This run uses the ASAP7 PDK with modified .lib files. The gates' delay, capacitance and power values were changed, so the results differ from those of the original ASAP7. The other PDK files (.lef, .gds, wire RC) are unchanged.

==> config.mk <==
export PLATFORM = asap7
export DESIGN_NAME = sigmon_event_collector
export DESIGN_NICKNAME = d
export VERILOG_FILES = /design/src/rtl/sigmon_event_collector.sv
export SDC_FILE = /design/constraint.sdc
export NUM_CORES = 1
export LEC_CHECK = 0
export BUFFER_PORTS_ARGS = -buffer_cell BUFx2_ASAP7_75t_R
export CAP_MARGIN = 20
export CELL_PAD_IN_SITES_DETAIL_PLACEMENT = 0
export CELL_PAD_IN_SITES_GLOBAL_PLACEMENT = 1
export CORE_UTILIZATION = 33
export CORNER = WC
export CTS_CLUSTER_SIZE = 12
export DETAILED_ROUTE_END_ITERATION = 7
export HOLD_SLACK_MARGIN = 15.0
export PLACE_DENSITY = 0.89
export SLEW_MARGIN = 20
export SYNTH_ARGS = -nofsm -noshare
export SYNTH_HDL_FRONTEND = slang
export SYNTH_SLANG_ARGS = --single-unit
export TNS_END_PERCENT = 1
export WC_NLDM_LIB_FILES = /design/modified/asap7sc7p5t_AO_RVT_SS_nldm_211120.lib /design/modified/asap7sc7p5t_INVBUF_RVT_SS_nldm_220122.lib /design/modified/asap7sc7p5t_OA_RVT_SS_nldm_211120.lib /design/modified/asap7sc7p5t_SIMPLE_RVT_SS_nldm_211120.lib /design/modified/asap7sc7p5t_SEQ_RVT_SS_nldm_220123.lib
==> constraint.sdc <==
# times in ps, capacitances in fF
create_clock -name clk -period 890 [get_ports clk]
set_clock_uncertainty 15 [all_clocks]
set_input_delay 89 -clock clk [delete_from_list [all_inputs] [get_ports clk]]
set_output_delay 89 -clock clk [all_outputs]
set_load 0.5 [all_outputs]
==> src/rtl/sigmon_event_collector.sv <==
// sigmon_event_collector: round-robin drain of N_MON monitor FIFOs onto a tagged 40-bit valid/ready stream.
// Optional read-response watchdog is compiled in with SIGMON_COLLECT_TIMEOUT_EN.
//
// state | meaning
// IDLE  | nothing to do, or collection disabled
// ARB   | pick next eligible monitor from rr_ptr onward
// READ  | issue one FIFO read once the output slot is free
// WAIT  | wait for the selected monitor's read response
// NEXT  | decide: continue burst, rotate, or stop
module sigmon_event_collector #(
    parameter int N_MON   = 4,
    parameter int BURST   = 8,
    parameter int TIMEOUT = 7
) (
    input  logic                  clk,
    input  logic                  reset,
    input  logic                  collect_en,
    input  logic [36*N_MON-1:0]   mon_data,
    input  logic [11*N_MON-1:0]   mon_count,
    input  logic [N_MON-1:0]      mon_valid,
    input  logic [N_MON-1:0]      mon_loss,
    output logic [N_MON-1:0]      mon_read,
    output logic [39:0]           out_data,
    output logic                  out_valid,
    input  logic                  out_ready,
    output logic [N_MON-1:0]      loss_vec,
    output logic [31:0]           word_cnt,
    output logic                  err_timeout
);
    localparam int BC_W = $clog2(BURST + 1);

    typedef enum logic [2:0] {IDLE, ARB, READ, WAIT, NEXT} state_t;

    if (N_MON < 1 || N_MON > 16) begin : g_bad_n_mon
        $error("sigmon_event_collector: N_MON must be in 1..16");
    end
    if (BURST < 1 || TIMEOUT < 1) begin : g_bad_limits
        $error("sigmon_event_collector: BURST and TIMEOUT must be at least 1");
    end

    state_t              state_q, state_d;
    logic [3:0]          sel_q, sel_d;
    logic [3:0]          rr_ptr_q, rr_ptr_d;
    logic [BC_W-1:0]     burst_cnt_q, burst_cnt_d;
    logic [39:0]         out_data_q, out_data_d;
    logic                out_valid_q, out_valid_d;
    logic [N_MON-1:0]    loss_q, loss_d;
    logic [31:0]         word_cnt_q, word_cnt_d;
    logic                collect_en_q;

    logic [N_MON-1:0]    elig, elig_rot, sel_oh;
    logic [2*N_MON-1:0]  elig_dbl;
    logic [36*N_MON-1:0] data_sh;
    logic                arb_found;
    logic [3:0]          arb_off, arb_idx, sel_inc;
    logic [4:0]          arb_sum;
    logic                sel_valid, sel_elig, rsp_timeout;

    for (genvar i = 0; i < N_MON; i++) begin : g_elig
        assign elig[i] = |mon_count[11*i +: 11];
    end

    // Rotate eligibility so bit 0 is rr_ptr; first set bit is the grant offset.
    assign elig_dbl = {elig, elig} >> rr_ptr_q;
    assign elig_rot = elig_dbl[N_MON-1:0];

    always_comb begin
        arb_found = 1'b0;
        arb_off   = '0;
        for (int k = 0; k < N_MON; k++) begin
            if (!arb_found && elig_rot[k]) begin
                arb_found = 1'b1;
                arb_off   = 4'(k);
            end
        end
    end

    assign arb_sum   = {1'b0, rr_ptr_q} + {1'b0, arb_off};
    assign arb_idx   = (arb_sum >= 5'(N_MON)) ? 4'(arb_sum - 5'(N_MON)) : arb_sum[3:0];
    assign sel_inc   = (sel_q == 4'(N_MON - 1)) ? 4'd0 : sel_q + 4'd1;
    assign sel_oh    = N_MON'(1) << sel_q;
    assign sel_valid = |(mon_valid & sel_oh);
    assign sel_elig  = |(elig & sel_oh);
    assign data_sh   = mon_data >> (32'(sel_q) * 32'd36);

`ifdef SIGMON_COLLECT_TIMEOUT_EN
    localparam int TMR_W = $clog2(TIMEOUT + 1);
    logic [TMR_W-1:0] tmr_q, tmr_d;
    logic             err_q, err_d;

    always_comb begin
        tmr_d = tmr_q;
        if (state_q == READ)
            tmr_d = TMR_W'(TIMEOUT - 1);
        else if (state_q == WAIT && tmr_q != '0)
            tmr_d = tmr_q - TMR_W'(1);
    end

    assign rsp_timeout = (state_q == WAIT) && !sel_valid && (tmr_q == '0);
    assign err_d       = err_q | rsp_timeout;

    always_ff @(posedge clk) begin
        if (reset) begin
            tmr_q <= '0;
            err_q <= 1'b0;
        end else begin
            tmr_q <= tmr_d;
            err_q <= err_d;
        end
    end

    assign err_timeout = err_q;
`else
    assign rsp_timeout = 1'b0;
    assign err_timeout = 1'b0;
`endif

    always_comb begin
        state_d     = state_q;
        sel_d       = sel_q;
        rr_ptr_d    = rr_ptr_q;
        burst_cnt_d = burst_cnt_q;
        out_data_d  = out_data_q;
        out_valid_d = out_valid_q;
        mon_read    = '0;
        if (out_valid_q && out_ready)
            out_valid_d = 1'b0;
        case (state_q)
            IDLE: if (collect_en && |elig) state_d = ARB;
            ARB: begin
                if (arb_found) begin
                    sel_d       = arb_idx;
                    burst_cnt_d = '0;
                    state_d     = READ;
                end else begin
                    state_d = IDLE;
                end
            end
            READ: begin
                if (!collect_en) begin
                    state_d = IDLE;
                end else if (!out_valid_q) begin
                    mon_read = sel_oh;
                    state_d  = WAIT;
                end
            end
            WAIT: begin
                if (sel_valid) begin
                    out_data_d  = {sel_q, data_sh[35:0]};
                    out_valid_d = 1'b1;
                    burst_cnt_d = burst_cnt_q + BC_W'(1);
                    state_d     = NEXT;
                end else if (rsp_timeout) begin
                    rr_ptr_d = sel_inc;
                    state_d  = ARB;
                end
            end
            NEXT: begin
                if (collect_en && burst_cnt_q < BC_W'(BURST) && sel_elig) begin
                    state_d = READ;
                end else begin
                    rr_ptr_d = sel_inc;
                    state_d  = collect_en ? ARB : IDLE;
                end
            end
            default: state_d = IDLE;
        endcase
    end

    // A collect_en rising edge starts a fresh loss window.
    assign loss_d     = ((collect_en && !collect_en_q) ? '0 : loss_q) | mon_loss;
    assign word_cnt_d = (out_valid_q && out_ready) ? word_cnt_q + 32'd1 : word_cnt_q;

    always_ff @(posedge clk) begin
        if (reset) begin
            state_q      <= IDLE;
            sel_q        <= '0;
            rr_ptr_q     <= '0;
            burst_cnt_q  <= '0;
            out_data_q   <= '0;
            out_valid_q  <= 1'b0;
            loss_q       <= '0;
            word_cnt_q   <= '0;
            collect_en_q <= 1'b0;
        end else begin
            state_q      <= state_d;
            sel_q        <= sel_d;
            rr_ptr_q     <= rr_ptr_d;
            burst_cnt_q  <= burst_cnt_d;
            out_data_q   <= out_data_d;
            out_valid_q  <= out_valid_d;
            loss_q       <= loss_d;
            word_cnt_q   <= word_cnt_d;
            collect_en_q <= collect_en;
        end
    end

    assign out_data  = out_data_q;
    assign out_valid = out_valid_q;
    assign loss_vec  = loss_q;
    assign word_cnt  = word_cnt_q;
endmodule

==> asap7_excerpts/config.mk <==
# Excerpt of asap7/config.mk
# The design's config.mk overrides what is set with ?=.
export DONT_USE_CELLS          = *x1p*_ASAP7* *xp*_ASAP7*
export DONT_USE_CELLS          += SDF* ICG*
export PLACE_DENSITY ?= 0.60
export MIN_ROUTING_LAYER       ?= M2
export MIN_CLK_ROUTING_LAYER   ?= M4
export MAX_ROUTING_LAYER       ?= M7
==> asap7_excerpts/tech.lef <==
# Excerpt of asap7/lef/asap7_tech_1x_201209.lef
LAYER M1
  TYPE ROUTING ;
  DIRECTION VERTICAL ;
  PITCH 0.036 ;
  WIDTH 0.018 ;
END M1
LAYER M2
  TYPE ROUTING ;
  DIRECTION HORIZONTAL ;
  WIDTH 0.018 ;
  PITCH 0.045 0.036 ;
END M2
LAYER M3
  TYPE ROUTING ;
  DIRECTION VERTICAL ;
  PITCH 0.036 ;
  WIDTH 0.018 ;
END M3
LAYER M4
  TYPE ROUTING ;
  DIRECTION HORIZONTAL ;
  PITCH 0.048 ;
  WIDTH 0.024 ;
END M4
LAYER M5
  TYPE ROUTING ;
  DIRECTION VERTICAL ;
  PITCH 0.048 ;
  WIDTH 0.024 ;
END M5
LAYER M6
  TYPE ROUTING ;
  DIRECTION HORIZONTAL ;
  PITCH 0.064 ;
  WIDTH 0.032 ;
END M6
LAYER M7
  TYPE ROUTING ;
  DIRECTION VERTICAL ;
  PITCH 0.064 ;
  WIDTH 0.032 ;
  TYPE ROUTING ;
  DIRECTION VERTICAL ;
END M7
# Excerpt of asap7/lef/asap7sc7p5t_28_R_1x_220121a.lef
SITE asap7sc7p5t
  CLASS CORE ;
  SIZE 0.054 BY 0.270 ;
END asap7sc7p5t
==> asap7_excerpts/setRC.tcl <==
# Excerpt of asap7/setRC.tcl
# Resistance in kohm and capacitance in fF, per um of wire. Final timing uses extracted values instead.
set_layer_rc -layer M2 -resistance 4.62311E-02 -capacitance 1.84542E-01
set_layer_rc -layer M3 -resistance 3.63251E-02 -capacitance 1.53955E-01
set_layer_rc -layer M4 -resistance 2.03083E-02 -capacitance 1.89434E-01
set_layer_rc -layer M5 -resistance 1.93005E-02 -capacitance 1.71593E-01
set_layer_rc -layer M6 -resistance 1.18619E-02 -capacitance 1.76146E-01
set_layer_rc -layer M7 -resistance 1.25311E-02 -capacitance 1.47030E-01
set_wire_rc -signal -resistance 3.23151E-02 -capacitance 1.73323E-01
set_wire_rc -clock -resistance 5.13971E-02 -capacitance 1.44549E-01
==> asap7_excerpts/modified/cells.lib <==
/* modified .lib (not the original values) */
/* An excerpt, not the whole library; the values are the modified ones that the flow read. It holds,
   for a selection of cell families, the type with the most instances after synthesis of the first
   run. Some cells of the worst setup path after layout of the first run are included. Delay tables
   are given for some arcs of that path, cut to the rows and columns near its slews and loads. Of an
   arc's conditions, only those that set its delay on the path are kept. Further tables are
   examples, with their first few index points only. Units and nominal conditions, the same in each
   file, are given once. Other cells, attributes and tables are omitted. */
/* /design/modified/asap7sc7p5t_AO_RVT_SS_nldm_211120.lib (modified) */
library (asap7sc7p5t_AO_RVT_SS_nldm_211120) {
  delay_model : table_lookup;
  capacitive_load_unit (1,ff);
  leakage_power_unit : "1pW";
  time_unit : "1ps";
  voltage_unit : "1V";
  nom_voltage : 0.63;
  lu_table_template (delay_template_7x7_x1) {
    variable_1 : input_net_transition;
    variable_2 : total_output_net_capacitance;
  }
  cell (AOI21x1_ASAP7_75t_R) {
    area : 0.11664;
    leakage_power () {
      value : 1537.45;
    }
    pin (Y) {
      direction : output;
      function : "(!A1 * !B) + (!A2 * !B)";
      timing () {
        related_pin : "A1";
        timing_sense : negative_unate;
        timing_type : combinational;
        cell_rise (delay_template_7x7_x1) {
          index_1 ("5, 10, 20");
          index_2 ("0.36, 0.72, 1.44");
          values ( \
            "15.1761, 18.2734, 24.2371", \
            "16.6741, 19.794, 25.844", \
            "19.5091, 22.7813, 28.8632" \
          );
        }
      }
    }
    pin (A1) {
      direction : input;
      capacitance : 1.54418;
    }
    pin (A2) {
      direction : input;
      capacitance : 1.32803;
    }
    pin (B) {
      direction : input;
      capacitance : 1.59952;
    }
  }
}
/* /design/modified/asap7sc7p5t_INVBUF_RVT_SS_nldm_220122.lib (modified) */
library (asap7sc7p5t_INVBUF_RVT_SS_nldm_211120) {
  lu_table_template (delay_template_7x7_x1) {
    variable_1 : input_net_transition;
    variable_2 : total_output_net_capacitance;
  }
  cell (BUFx2_ASAP7_75t_R) {
    area : 0.0729;
    leakage_power () {
      value : 2564.82;
    }
    pin (Y) {
      direction : output;
      function : "A";
      timing () {
        related_pin : "A";
        timing_sense : positive_unate;
        timing_type : combinational;
        cell_rise (delay_template_7x7_x1) {
          index_1 ("40, 80, 160");
          index_2 ("1.44, 2.88");
          values ( \
            "68.9998, 78.9523", \
            "88.1598, 98.3926", \
            "114.55, 125.409" \
          );
        }
      }
    }
    pin (A) {
      direction : input;
      capacitance : 0.57741;
    }
  }
  cell (BUFx6f_ASAP7_75t_R) {
    area : 0.1458;
    pin (Y) {
      direction : output;
      function : "A";
      timing () {
        related_pin : "A";
        timing_sense : positive_unate;
        timing_type : combinational;
        cell_fall (delay_template_7x7_x1) {
          index_1 ("20, 40, 80");
          index_2 ("2.88, 5.76, 11.52");
          values ( \
            "54.1594, 60.5219, 71.1356", \
            "67.0949, 73.5009, 84.0589", \
            "86.1429, 93.0305, 104.219" \
          );
        }
      }
    }
    pin (A) {
      direction : input;
      capacitance : 1.27593;
    }
  }
  cell (INVx1_ASAP7_75t_R) {
    area : 0.04374;
    leakage_power () {
      value : 1060.74;
    }
    pin (Y) {
      direction : output;
      function : "!A";
      timing () {
        related_pin : "A";
        timing_sense : negative_unate;
        timing_type : combinational;
        cell_rise (delay_template_7x7_x1) {
          index_1 ("5, 10");
          index_2 ("0.72, 1.44, 2.88");
          values ( \
            "17.6861, 26.0295, 42.5041", \
            "20.8358, 29.2367, 45.7302" \
          );
        }
      }
    }
    pin (A) {
      direction : input;
      capacitance : 0.688732;
    }
  }
}
/* /design/modified/asap7sc7p5t_OA_RVT_SS_nldm_211120.lib (modified) */
library (asap7sc7p5t_OA_RVT_SS_nldm_211120) {
  lu_table_template (delay_template_7x7_x1) {
    variable_1 : input_net_transition;
    variable_2 : total_output_net_capacitance;
  }
  power_lut_template (power_template_7x7_x1) {
    variable_1 : input_transition_time;
    variable_2 : total_output_net_capacitance;
  }
  cell (OA211x2_ASAP7_75t_R) {
    area : 0.11664;
    leakage_power () {
      value : 2289.61;
    }
    pin (Y) {
      direction : output;
      function : "(A1 * B * C) + (A2 * B * C)";
      timing () {
        related_pin : "B";
        timing_sense : positive_unate;
        timing_type : combinational;
        when : "(A1 * A2 * C)";
        cell_fall (delay_template_7x7_x1) {
          index_1 ("20, 40, 80");
          index_2 ("1.44, 2.88");
          values ( \
            "66.2072, 73.3633", \
            "74.2853, 81.4366", \
            "91.7668, 98.7291" \
          );
        }
      }
      internal_power () {
        related_pin : "C";
        when : "(!A1 * A2 * B)";
        rise_power (power_template_7x7_x1) {
          index_1 ("5, 10");
          index_2 ("1.44, 2.88, 5.76");
          values ( \
            "0.154298, 0.158342, 0.164091", \
            "0.153573, 0.157628, 0.163431" \
          );
        }
      }
    }
    pin (A1) {
      direction : input;
      capacitance : 0.665201;
    }
    pin (A2) {
      direction : input;
      capacitance : 0.707662;
    }
    pin (B) {
      direction : input;
      capacitance : 0.536465;
    }
    pin (C) {
      direction : input;
      capacitance : 0.551479;
    }
  }
}
/* /design/modified/asap7sc7p5t_SIMPLE_RVT_SS_nldm_211120.lib (modified) */
library (asap7sc7p5t_SIMPLE_RVT_SS_nldm_211120) {
  lu_table_template (delay_template_7x7_x1) {
    variable_1 : input_net_transition;
    variable_2 : total_output_net_capacitance;
  }
  power_lut_template (power_template_7x7_x1) {
    variable_1 : input_transition_time;
    variable_2 : total_output_net_capacitance;
  }
  cell (AND3x1_ASAP7_75t_R) {
    area : 0.08748;
    leakage_power () {
      value : 2276.78;
    }
    pin (Y) {
      direction : output;
      function : "(A * B * C)";
      timing () {
        related_pin : "A";
        timing_sense : positive_unate;
        timing_type : combinational;
        cell_rise (delay_template_7x7_x1) {
          index_1 ("5, 10");
          index_2 ("0.72, 1.44, 2.88");
          values ( \
            "41.7483, 49.3429, 62.5184", \
            "43.3241, 50.874, 64.0872" \
          );
        }
      }
    }
    pin (A) {
      direction : input;
      capacitance : 0.839462;
    }
    pin (B) {
      direction : input;
      capacitance : 0.782033;
    }
    pin (C) {
      direction : input;
      capacitance : 0.780825;
    }
  }
  cell (FAx1_ASAP7_75t_R) {
    area : 0.20412;
    leakage_power () {
      value : 2902.81;
    }
    pin (CON) {
      direction : output;
      function : "(!A * !B) + (!A * !CI) + (!B * !CI)";
      timing () {
        related_pin : "A";
        timing_sense : negative_unate;
        timing_type : combinational;
        cell_rise (delay_template_7x7_x1) {
          index_1 ("5, 10");
          index_2 ("0.72, 1.44, 2.88");
          values ( \
            "31.9265, 42.1401, 62.3957", \
            "33.7915, 44.0363, 64.3404" \
          );
        }
      }
    }
    pin (SN) {
      direction : output;
      function : "(A * B * !CI) + (A * !B * CI) + (!A * B * CI) + (!A * !B * !CI)";
    }
    pin (A) {
      direction : input;
      capacitance : 1.69823;
    }
    pin (B) {
      direction : input;
      capacitance : 1.85817;
    }
    pin (CI) {
      direction : input;
      capacitance : 1.41006;
    }
  }
  cell (NAND2x1_ASAP7_75t_R) {
    area : 0.08748;
    leakage_power () {
      value : 1489.05;
    }
    pin (Y) {
      direction : output;
      function : "(!A) + (!B)";
      timing () {
        related_pin : "A";
        timing_sense : negative_unate;
        timing_type : combinational;
        cell_fall (delay_template_7x7_x1) {
          index_1 ("20, 40");
          index_2 ("0.72, 1.44, 2.88");
          values ( \
            "21.8772, 26.9784, 36.5147", \
            "27.3062, 33.42, 44.2669" \
          );
        }
      }
      internal_power () {
        related_pin : "B";
        rise_power (power_template_7x7_x1) {
          index_1 ("5, 10");
          index_2 ("0.72, 1.44");
          values ( \
            "0.191994, 0.197999", \
            "0.184109, 0.191628" \
          );
        }
      }
    }
    pin (A) {
      direction : input;
      capacitance : 1.10063;
    }
    pin (B) {
      direction : input;
      capacitance : 1.10009;
    }
  }
  cell (NOR2x1_ASAP7_75t_R) {
    area : 0.08748;
    leakage_power () {
      value : 1311.95;
    }
    pin (Y) {
      direction : output;
      function : "(!A * !B)";
      timing () {
        related_pin : "B";
        timing_sense : negative_unate;
        timing_type : combinational;
        cell_rise (delay_template_7x7_x1) {
          index_1 ("10, 20, 40, 80");
          index_2 ("0.72, 1.44");
          values ( \
            "22.6726, 30.6805", \
            "27.7432, 35.6951", \
            "34.4286, 45.128", \
            "42.6994, 56.7716" \
          );
        }
      }
    }
    pin (A) {
      direction : input;
      capacitance : 1.20346;
    }
    pin (B) {
      direction : input;
      capacitance : 1.22324;
    }
  }
  cell (OR4x1_ASAP7_75t_R) {
    area : 0.10206;
    leakage_power () {
      value : 805.701;
    }
    pin (Y) {
      direction : output;
      function : "(A) + (B) + (C) + (D)";
      timing () {
        related_pin : "C";
        timing_sense : positive_unate;
        timing_type : combinational;
        cell_fall (delay_template_7x7_x1) {
          index_1 ("10, 20, 40");
          index_2 ("2.88, 5.76");
          values ( \
            "90.819, 111.556", \
            "93.1316, 113.865", \
            "97.4272, 118.142" \
          );
        }
      }
    }
    pin (A) {
      direction : input;
      capacitance : 0.631546;
    }
    pin (B) {
      direction : input;
      capacitance : 0.581263;
    }
    pin (C) {
      direction : input;
      capacitance : 0.576672;
    }
    pin (D) {
      direction : input;
      capacitance : 0.598438;
    }
  }
  cell (TIELOx1_ASAP7_75t_R) {
    area : 0.04374;
    leakage_power () {
      value : 1.55519;
    }
    pin (L) {
      direction : output;
      function : "0";
    }
  }
  cell (XNOR2x2_ASAP7_75t_R) {
    area : 0.16038;
    leakage_power () {
      value : 4788.74;
    }
    pin (Y) {
      direction : output;
      function : "(A * B) + (!A * !B)";
      timing () {
        related_pin : "A";
        timing_sense : positive_unate;
        timing_type : combinational;
        when : "B";
        cell_rise (delay_template_7x7_x1) {
          index_1 ("5, 10, 20");
          index_2 ("1.44, 2.88, 5.76");
          values ( \
            "48.9834, 58.0233, 73.6426", \
            "51.0162, 60.0593, 75.6802", \
            "55.0228, 64.0493, 79.6751" \
          );
        }
      }
    }
    pin (A) {
      direction : input;
      capacitance : 0.947301;
    }
    pin (B) {
      direction : input;
      capacitance : 0.901731;
    }
  }
}
/* /design/modified/asap7sc7p5t_SEQ_RVT_SS_nldm_220123.lib (modified) */
library (asap7sc7p5t_SEQ_RVT_SS_nldm_220123) {
  lu_table_template (delay_template_7x7) {
    variable_1 : input_net_transition;
    variable_2 : total_output_net_capacitance;
  }
  power_lut_template (passive_power_template_7x1) {
    variable_1 : input_transition_time;
  }
  cell (DFFHQNx1_ASAP7_75t_R) {
    area : 0.2916;
    leakage_power () {
      value : 2266.73;
    }
    pin (QN) {
      direction : output;
      function : "IQN";
    }
    pin (CLK) {
      direction : input;
      capacitance : 0.5181;
      internal_power () {
        when : "(!D * !QN)";
        fall_power (passive_power_template_7x1) {
          index_1 ("5, 10, 20");
          values ( \
            "0.591206, 0.588451, 0.583084" \
          );
        }
      }
    }
    pin (D) {
      direction : input;
      capacitance : 0.608682;
    }
    ff (IQN,IQNN) {
      clocked_on : "CLK";
      next_state : "!D";
    }
  }
  cell (DFFHQNx3_ASAP7_75t_R) {
    area : 0.32076;
    pin (QN) {
      direction : output;
      function : "IQN";
      timing () {
        related_pin : "CLK";
        timing_sense : non_unate;
        timing_type : rising_edge;
        cell_rise (delay_template_7x7) {
          index_1 ("40, 80, 160, 320");
          index_2 ("5.76, 11.52");
          values ( \
            "129.229, 149.499", \
            "140.731, 160.989", \
            "157.081, 177.347", \
            "179.905, 200.179" \
          );
        }
      }
    }
    pin (CLK) {
      direction : input;
      capacitance : 0.51907;
    }
    pin (D) {
      direction : input;
      capacitance : 0.609046;
    }
    ff (IQN,IQNN) {
      clocked_on : "CLK";
      next_state : "!D";
    }
  }
}
The following results are with the modified .lib, not the original.
The excerpt's cells in the synthesized netlist of the first run

Cells by type:

| cell             | count | area (um^2) |
|---|---|---|
| INVx1            | 169   | 7.392 |
| NAND2x1          | 94    | 8.223 |
| DFFHQNx1         | 93    | 27.119 |
| OA211x2          | 83    | 9.681 |
| OR4x1            | 60    | 6.124 |
| BUFx2            | 57    | 4.155 |
| NOR2x1           | 46    | 4.024 |
| AND3x1           | 22    | 1.925 |
| XNOR2x2          | 12    | 1.925 |
| AOI21x1          | 9     | 1.050 |
| BUFx6f           | 2     | 0.292 |
| FAx1             | 1     | 0.204 |
| TIELOx1          | 1     | 0.044 |
| other types (23) | 171   | 17.977 |
| all cells        | 820   | 90.134 |

Cell delays on the worst setup path of the routed design of the first run

With extracted wires. A load is pins plus wire; the timer also models wire resistance, so a delay can differ from the table's value at that load.

Path kind: flip-flop to flip-flop
Clock arrival at the launching flip-flop: 210.8 ps

Arcs:

| cell     | arc       | edges        | input wire delay (ps) | input transition (ps) | fanout | load (fF) | arc delay (ps) | arrival at the output (ps) |
|---|---|---|---|---|---|---|---|---|
| DFFHQNx3 | CLK -> QN | rise -> rise | 0.0                   | 99.6                  | 7      | 9.10      | 156.1          | 367.0 |
| BUFx2    | A -> Y    | rise -> rise | 0.7                   | 85.3                  | 1      | 1.19      | 88.1           | 455.8 |
| NAND2x1  | A -> Y    | rise -> fall | 0.1                   | 33.1                  | 1      | 0.61      | 24.6           | 480.5 |
| OA211x2  | B -> Y    | fall -> fall | 0.1                   | 21.9                  | 1      | 1.18      | 65.7           | 546.2 |
| OR4x1    | C -> Y    | fall -> fall | 0.2                   | 26.1                  | 3      | 4.36      | 104.8          | 651.2 |
| OR2x6    | A -> Y    | fall -> fall | 0.6                   | 76.7                  | 12     | 18.64     | 94.0           | 745.8 |
| BUFx6f   | A -> Y    | fall -> fall | 4.0                   | 62.8                  | 5      | 4.75      | 81.9           | 831.6 |
| OR4x1    | B -> Y    | fall -> fall | 1.0                   | 33.4                  | 1      | 0.82      | 74.2           | 906.8 |
| BUFx2    | A -> Y    | fall -> fall | 0.1                   | 32.9                  | 1      | 1.14      | 68.6           | 975.5 |
| OA21x2   | B -> Y    | fall -> fall | 0.1                   | 25.5                  | 1      | 1.37      | 36.8           | 1012.4 |
| NOR2x1   | B -> Y    | fall -> rise | 0.1                   | 26.4                  | 1      | 0.71      | 29.8           | 1042.3 |

Data arrival time: 1042.4 ps
Required time: 1055.2 ps
Slack: 12.8 ps

The following results are with the modified .lib, not the original.
==> results.cfg, run 1 <==
[status]
status = completed

[timing]
slew_viol_final = 0
slew_headroom = 0.288
max_freq_mhz = 1140
period_needed_ps = 877
setup-tns-final_ps = 0
setup_viol = 0
hold_violations = 0
grt_setup_unrepaired = true
min_period_over_period = 0.986
tightest_slew_ps = 228

[critical_path]
critPathCaptureType = flip-flop
path_cells = BUFx2 > NAND2x1 > OA211x2 > OR4x1 > OR2x6 > BUFx6f > OR4x1 > BUFx2 > OA21x2 > NOR2x1
cp.arrival_ps = 1042
crit_fanout = 12
cp_top_family = simple AND/OR/NAND/NOR gates
slowest_delay_ps = 156
r2r-end = out_data[23]$_SDFFE_PP0P_
critPathRequiredTime_ps = 1055
cp_slowest_cell = DFFHQNx3
r2r_slack_ps = 13
timing.rr.start = sel_q[1]$_SDFFE_PP0P_
rr_worst_depth = 10
path_class = reg2reg
crit_buf_inv = 3
critPathLaunchType = flip-flop

[floorplan]
io_pins = 282
die_w_um = 18.5
rows = 60
core_um2 = 267
die_h_um = 18.5
start_util = 0.338
die-area_um2 = 343

[yosys]
synth_seq_area_share = 0.301
synth_area_leaders = DFFHQNx1, OA211x2, NAND2x1
syn_inst = 820
synth_seq_cells = 93
synth_cell_types = 36
syn-num-nets = 1021
synth_largest_area_cell = DFFHQNx1
syn_area_per_cell_um2 = 0.110
synth_top_area_share = 0.301
yosys_warnings = 1
syn-cell-area_um2 = 90.1

[pwr]
power_leakage_nw = 2090
pwr_density_cell_nw_per_um2 = 2710
vdd_drop_max_v = 0.00133

[grt]
grt_pass1_wl_um = 3920
grt_max_degree = 75
grt_pass1_vias = 8065
globalRoute.totalOverflow = 0
grt.total_usage = 0.0870

[routing]
vias_per_cell = 6.49
drtPass1Iterations = 4
drt_iter0_markers = 150
finalWirelength_um = 2620
wl_per_cell_um = 1.95
drc_errors = 0
drtAntennaViolNets = 0
vias = 8721

[final_layout]
area_delta_synth_final_pct = 40.0
n_antenna_cell = 0
fin_area_um2 = 126
drive_gt1_frac = 0.543
final_cell_mix = BUFx2, INVx1, NAND2x1, DFFHQNx1, OA211x2
final_common_cell = BUFx2
fin_nets = 1419

[clock_network]
cts_root_buf = BUFx4
cts_buffer_depth = 2
clk_latency_ps = 216
htreeDepth = 3
clkTransAtPathRegs_ps = 100
cts_num_sinks = 93
cts_tree = done
numCtsBuffers = 9

[job]
max_cap_violations = 0

[hold_path]
worstHoldEndpoint = state_q[0]$_SDFFE_PP0P_
hold_path.class = in2reg
min_from = reset
hold_depth = 3

[placed_design]
hpwl_um = 1860
io_buffer_count = 280
gp_congestion = 0.549
dpl_cell_area_um2 = 112
flip-flops by register name, indices dropped and copies added (netlist names):
register      count
out_data         40
word_cnt         32
burst_cnt_q       4
loss_vec          4
rr_ptr_q          4
sel_q             4
state_q           3
collect_en_q      1
out_valid         1
cells by family (layout without fill, tap and decap cells):
| family | Yosys count | in the layout | synth area share |
|---|---|---|---|
| flip-flops | 93 | 93 | 0.301 |
| adder cells (fa/ha/maj) | 1 | 1 | 0.00226 |
| buffers and inverters | 231 | 634 | 0.137 |
| AO/OA/AOI/OAI | 171 | 171 | 0.218 |
| AND/OR/NAND/NOR | 311 | 311 | 0.320 |
| other | 1 | 1 | 0.000485 |
| XOR/XNOR | 12 | 12 | 0.0214 |
worst min-delay path: stages:
cell and delay (ps):
BUFx2 41, BUFx6f 105, AOI221x1 56
metal layers:
layer | wire length, um | track usage | share of wire | vias to the layer above
M1 | - | - | - | 3514
M2 | 992 | 0.198 | 0.38 | 4488
M3 | 1140 | 0.163 | 0.43 | 605
M4 | 369 | 0.0399 | 0.14 | 114
M5 | 119 | 0.0270 | 0.045 | 0
M6 | 0 | 0 | 0 | 0
M7 | 0 | 0 | 0 | -
worst max-delay path by stage:
stage / from / depth (start not counted) / end
after floorplan: word_cnt[2]$_SDFFE_PP0P_ / 8 / word_cnt[29]$_SDFFE_PP0P_
after global placement: out_ready / 9 / word_cnt[23]$_SDFFE_PP0P_
after detailed placement: out_ready / 8 / word_cnt[26]$_SDFFE_PP0P_
after CTS: state_q[2]$_SDFFE_PP0P_ / 6 / mon_read[2]
after global routing: word_cnt[3]$_SDFFE_PP0P_ / 8 / word_cnt[23]$_SDFFE_PP0P_
final: sel_q[1]$_SDFFE_PP0P_ / 10 / out_data[23]$_SDFFE_PP0P_
area by class of cell:
cell class / count / area (um^2)
Sequential cell: 93 / 27.2
Fill cell: 1324 / 141
Clock inverter: 7 / 1.28
Tie cell: 1 / 0.0437
Multi-Input combinational cell: 495 / 50.8
Timing Repair Buffer: 449 / 34.9
Clock buffer: 9 / 0.919
Tap cell: 120 / 3.50
Inverter: 169 / 7.54
stage by stage:
step / total power [mW] / hold WS (ps) / instances / util / worst slack [ps]
3_3_place_gp: 0.261 / 102 / 1178 / 0.418 / 23.9
2_1_floorplan: 0.241 / 95.6 / 820 / - / -17.6
3_5_place_dp: 0.262 / 103 / 1180 / 0.419 / 24.0
6_report: 0.342 / 31.8 / 1343 / 0.473 / 12.8
5_1_grt: 0.353 / 15.9 / 1343 / 0.473 / -3.66
4_1_cts: 0.334 / 15.4 / 1317 / 0.461 / 11.2
cells in the mapped netlist, drive strengths merged:
cell type / number
INV: 169
NAND2: 94
DFFHQN: 93
OA211: 83
BUF: 62
OR4: 61
OA21: 47
NOR2: 46
OR3: 32
AND3: 26
AND2: 21
OAI21: 17
OR2: 14
XNOR2: 12
AOI21: 9
OR5: 8
AND4: 5
AO21: 5
AND5: 2
AO22: 2
AOI211: 2
AOI221: 2
NOR3: 2
OA31: 2
AO221: 1
AO32: 1
FA: 1
TIELO: 1
power breakdown:
| part | switching, mW | leakage, nW | internal [mW] | total (mW) |
|---|---|---|---|---|
| sequential | 0.00513 | 172 | 0.139 | 0.144 |
| combinational | 0.0682 | 1870 | 0.0626 | 0.133 |
| clock | 0.0460 | 45.3 | 0.0191 | 0.0652 |
| total | 0.119 | 2090 | 0.220 | 0.342 |
what timing repair did:
item / CTS / global route
cloned: 0 / 3
pin swaps: 0 / 1
setup buffers: 1 / 8
gates resized for setup: 2 / 17
endpoints found under the setup margin: 4 / 15
hold buffers: 120 / 12
hold endpoints to repair: 49 / 6
(Power assumes the default switching activity.)
==> run 2: changes to the inputs <==
- CORE_MARGIN: default -> 3
The following results are with the modified .lib, not the original.
==> run 2 against run 1 <==
  * Final cell count up 1.8%
  * Via count up 2.6%
  * Clock power rose by 5.5%
  * Sequential cell count stayed put
  * Core utilization up 1.3 points
  * Largest cell class unchanged
==> results.cfg, run 2 (synthesized netlist as in run 1, its figures left out) <==
[routing]
drt_iter0_markers = 188
m4_length_um = 592
wl_per_cell_um = 2.42
wl_m2_um = 1150
drtPass1Iterations = 4
vias_per_cell = 6.55
drtAntennaViolNets = 0
wl_m3_um = 1320
drc_errors = 0
finalWirelength_um = 3310
vias = 8948

[critical_path]
crit_fanout = 19
path_common_cell = BUFx24
cp_top_family = buffers and inverters
path_cells = BUFx12f > BUFx24 > BUFx24 > BUFx24 > NAND2x1 > OA211x2 > BUFx3 > OR4x1 > OA21x2 > NOR2x1
cp.arrival_ps = 1044
critPathCaptureType = flip-flop
path_class = reg2reg
crit_buf_inv = 5
critPathLaunchType = flip-flop
cp_slowest_cell = DFFHQNx3
slowest_delay_ps = 149
critPathRequiredTime_ps = 1053

[grt]
grt_max_degree = 141
grt.total_usage = 0.0713
grt_pass1_wl_um = 4570
grt_pass1_vias = 8180
globalRoute.totalOverflow = 0

[placed_design]
io_buffer_count = 280
hpwl_um = 2370
gp_congestion = 0.528

[floorplan]
core_um2 = 267
die_h_um = 22.5
die_w_um = 22.5
die-area_um2 = 507
rows = 60
start_util = 0.338
io_pins = 282

[clock_network]
clkTransAtPathRegs_ps = 109
numCtsBuffers = 9
cts_tree = done
cts_root_buf = BUFx4
cts_num_sinks = 93
htreeDepth = 3
cts_buffer_depth = 2
clk_latency_ps = 215

[timing]
holdWs_ps = 33.0
max_freq_mhz = 1130
period_needed_ps = 882
slew_viol_final = 0
tightest_slew_ps = 232
grt_setup_unrepaired = true
min_period_over_period = 0.991
setup_viol = 0
slew_headroom = 0.274
hold_violations = 0

[final_layout]
final_cell_mix = BUFx2, INVx1, NAND2x1, DFFHQNx1, OA211x2
area_delta_synth_final_pct = 43.8
final_common_cell = BUFx2
fillCellCount = 1241
largest_reg_flops = 40
fin_nets = 1443
drive_gt1_frac = 0.552
n_antenna_cell = 0

[pwr]
vdd_drop_max_v = 0.00161
power_leakage_nw = 2200
pwr_density_cell_nw_per_um2 = 2800
total_power_uw = 363

[job]
max_cap_violations = 0

[hold_path]
hold_path.class = in2reg

[status]
status = completed
-- run 2: cell types whose count changed in the layout (fill, tap and decap cells not counted), sizes merged --
cell | before | now
BUF | 458 | 482
INV | 174 | 173
CKINVDC | 2 | 3
-- run 2: layout make-up --
type                            instances  area [um^2]  share of cell area
Multi-Input combinational cell        495         50.7               0.391
Tap cell                              120         3.50              0.0270
Tie cell                                1       0.0437            0.000337
Timing Repair Buffer                  473         38.3               0.295
Clock buffer                            9        0.919             0.00709
Sequential cell                        93         27.2               0.210
Clock inverter                          7         1.52              0.0117
Inverter                              169         7.55              0.0583
-- run 2: power by group --
part | internal, mW | switching, mW
logic | 0.0745 | 0.0744
registers | 0.139 | 0.00483
clock network | 0.0204 | 0.0484
total | 0.234 | 0.128
-- run 2: layer usage --
metal,global-route usage,vias up
M1,-,3562
M2,0.147,4538
M3,0.120,700
M4,0.0538,146
M5,0.0330,2
M6,0,0
M7,0,-
-- run 2: final timing paths --
kind                               end  slack, ps  cells after the start                       from
max reg2reg  out_data[21]$_SDFFE_PP0P_          8                     10      sel_q[1]$_SDFFE_PP0P_
max          out_data[21]$_SDFFE_PP0P_          8                     10      sel_q[1]$_SDFFE_PP0P_
min reg2reg  out_data[39]$_SDFFE_PP0P_        103                      2  out_data[39]$_SDFFE_PP0P_
min            collect_en_q$_SDFF_PP0_         33                      3                 collect_en
-- run 2: timing repair --
action,in CTS,in global routing
setup buffers,1,4
hold buffers,155,3
hold endpoints to repair,53,3
pin swaps,0,2
setup endpoints to repair,4,33
cloned,0,8
-- run 2: through the flow --
stage / utilization / setup WS [ps] / instance area (um^2) / cells / setup TNS (ps)
finish: 0.486 / 8.18 / 130 / 1367 / 0
global route: 0.486 / -9.17 / 130 / 1367 / -71.1
CTS: 0.471 / 0.230 / 126 / 1350 / 0
detailed placement: 0.418 / 18.9 / 112 / 1178 / 0
global placement: 0.418 / 15.2 / 112 / 1178 / 0
floorplan: - / -17.6 / 90.1 / 820 / -77.9
-- run 2: worst reg2reg max path: stages, from the launching register on --
cell and delay [ps]:
DFFHQNx3 149, BUFx12f 81, BUFx24 88, BUFx24 104
BUFx24 105, NAND2x1 32, OA211x2 64, BUFx3 60
OR4x1 79, OA21x2 42, NOR2x1 31
==> run 3: changes to the inputs <==
- clock period: 890 -> 742 ps (I/O delays scaled with it)
The following results are with the modified .lib, not the original.
==> run 3 against run 2 <==
  * The run now ends with negative setup slack unresolved
  * Sequential share of layout area decreased by 0.39 points
  * Maximum frequency grew 4.2%
  * Worst setup slack lost 110 ps
  * Hold slack better by 5.4 ps
  * Sequential power grew 19%
  * Count of clock-buffer cells in the layout is the same
  * Clock power grew 19%
  * Routed wire length fell by 1.9%
  * Critical path depth down 2
  * Core utilization increased by 0.92 points
  * Die area unchanged
==> results.cfg, run 3 (synthesized netlist as in run 1, its figures left out) <==
[timing]
holdWs_ps = 38.4
min_period_over_period = 1.14
period_needed_ps = 846
slew_headroom = 0.287
setup_viol = 62
slew_viol_final = 0
tightest_slew_ps = 228
hold_violations = 0
setup_slack_ps = -104
max_freq_mhz = 1180
grt_setup_unrepaired = true

[clock_network]
clk_latency_ps = 217
htreeDepth = 3
cts_num_sinks = 93
cts_buffer_depth = 2
cts_root_buf = BUFx4
numCtsBuffers = 9
clkTransAtPathRegs_ps = 111
cts_tree = done

[critical_path]
path_class = reg2reg
crit_fanout = 4
critPathCaptureType = flip-flop
path_cells = OR3x1 > OR5x2 > OR5x2 > OR5x2 > BUFx6f > OR5x2 > XNOR2x2 > AND2x2
crit_buf_inv = 1
r2r-end = word_cnt[23]$_SDFFE_PP0P_
slowest_delay_ps = 129
path_common_cell = OR5x2
critPathLaunchType = flip-flop
r2r_slack_ps = -104
cp_top_family = simple AND/OR/NAND/NOR gates
critPathRequiredTime_ps = 921
rr_worst_depth = 8
cp.arrival_ps = 1025
timing.rr.start = word_cnt[2]$_SDFFE_PP0P_
cp_slowest_cell = OR5x2

[hold_path]
hold_depth = 5
worstHoldEndpoint = word_cnt[0]$_SDFFE_PP0P_
min_from = out_ready
hold_path.class = in2reg

[pwr]
pwr_density_cell_nw_per_um2 = 3130
vdd_drop_max_v = 0.00176
power_leakage_nw = 2220

[grt]
grt.total_usage = 0.0740
grt_pass1_wl_um = 4770
globalRoute.totalOverflow = 0
grt_max_degree = 62
grt_pass1_vias = 8510

[floorplan]
die-area_um2 = 507
start_util = 0.338
die_h_um = 22.5
rows = 60
core_um2 = 267
die_w_um = 22.5
io_pins = 282

[final_layout]
fillCellCount = 1282
final_util = 0.495
final_common_cell = BUFx2
largest_reg_flops = 40
fin_nets = 1483
instances_no_fill = 1407
area_delta_synth_final_pct = 46.6
drive_gt1_frac = 0.571
final_cell_mix = BUFx2, INVx1, NAND2x1, DFFHQNx1, OA211x2
n_antenna_cell = 0

[routing]
m4_length_um = 552
drtAntennaViolNets = 0
drt_iter0_markers = 164
vias_per_cell = 6.47
vias = 9103
drtPass1Iterations = 4
wl_m3_um = 1280
drc_errors = 0
wl_per_cell_um = 2.31
wl_m2_um = 1160
finalWirelength_um = 3250

[status]
violations = negative setup slack
status = finished, violations left

[placed_design]
placed_cells = 1217
io_buffer_count = 280
gp_congestion = 0.523
hpwl_um = 2420

[job]
max_cap_violations = 0
## run 3: area by class of cell
cell class	count	area, um^2	area share
clock buffers	9	0.919	0.00695
well taps	120	3.50	0.0265
tie cells	1	0.0437	0.000331
clock inverters	7	1.68	0.0127
multi-input cells	496	51.0	0.386
flip-flops and latches	93	27.2	0.206
repair buffers	512	40.2	0.304
inverters	169	7.58	0.0574
## run 3: timing repair
item / in CTS / in global routing
setup buffers: 6 / 3
pin swaps: 13 / 18
endpoints found under the setup margin: 60 / 73
endpoints found under the hold margin: 49 / 3
gates cloned: 1 / 0
hold buffers: 161 / 1
resized for setup: 14 / 17
## run 3: metal layers
metal | vias to the layer above | part of all wire | GRT usage
M1 | 3646 | - | -
M2 | 4637 | 0.36 | 0.154
M3 | 678 | 0.39 | 0.126
M4 | 142 | 0.17 | 0.0522
M5 | 0 | 0.079 | 0.0354
M6 | 0 | 0 | 0
M7 | - | 0 | 0
## run 3: report_power, final
group | total (mW) | internal [mW] | switching [mW]
clock | 0.0820 | 0.0244 | 0.0576
combinational | 0.159 | 0.0748 | 0.0821
sequential | 0.172 | 0.166 | 0.00531
## run 3: worst min-delay path, delay by kind of cell
kind          cells  cell delay (ps)
buf+inv           3              120
simple gates      2              121
## run 3: how the worst max path moves through the flow
stage / start / end / slack [ps] / cells after the start
6_report: word_cnt[2]$_SDFFE_PP0P_ / word_cnt[23]$_SDFFE_PP0P_ / -104 / 8
5_1_grt: word_cnt[1]$_SDFFE_PP0P_ / word_cnt[23]$_SDFFE_PP0P_ / -111 / 8
4_1_cts: word_cnt[3]$_SDFFE_PP0P_ / word_cnt[23]$_SDFFE_PP0P_ / -103 / 8
3_5_place_dp: out_ready / word_cnt[26]$_SDFFE_PP0P_ / -112 / 8
3_3_place_gp: out_ready / word_cnt[26]$_SDFFE_PP0P_ / -114 / 8
2_1_floorplan: word_cnt[2]$_SDFFE_PP0P_ / word_cnt[29]$_SDFFE_PP0P_ / -166 / 8
## run 3: stage by stage
stage	power [mW]	setup WS [ps]	setup TNS [ps]	area [um^2]
5_1_grt	0.427	-111	-3659	132
3_3_place_gp	0.319	-114	-1532	116
2_1_floorplan	0.289	-166	-4407	90.1
6_report	0.413	-104	-2603	132
3_5_place_dp	0.319	-112	-1558	116
4_1_cts	0.410	-103	-1697	131
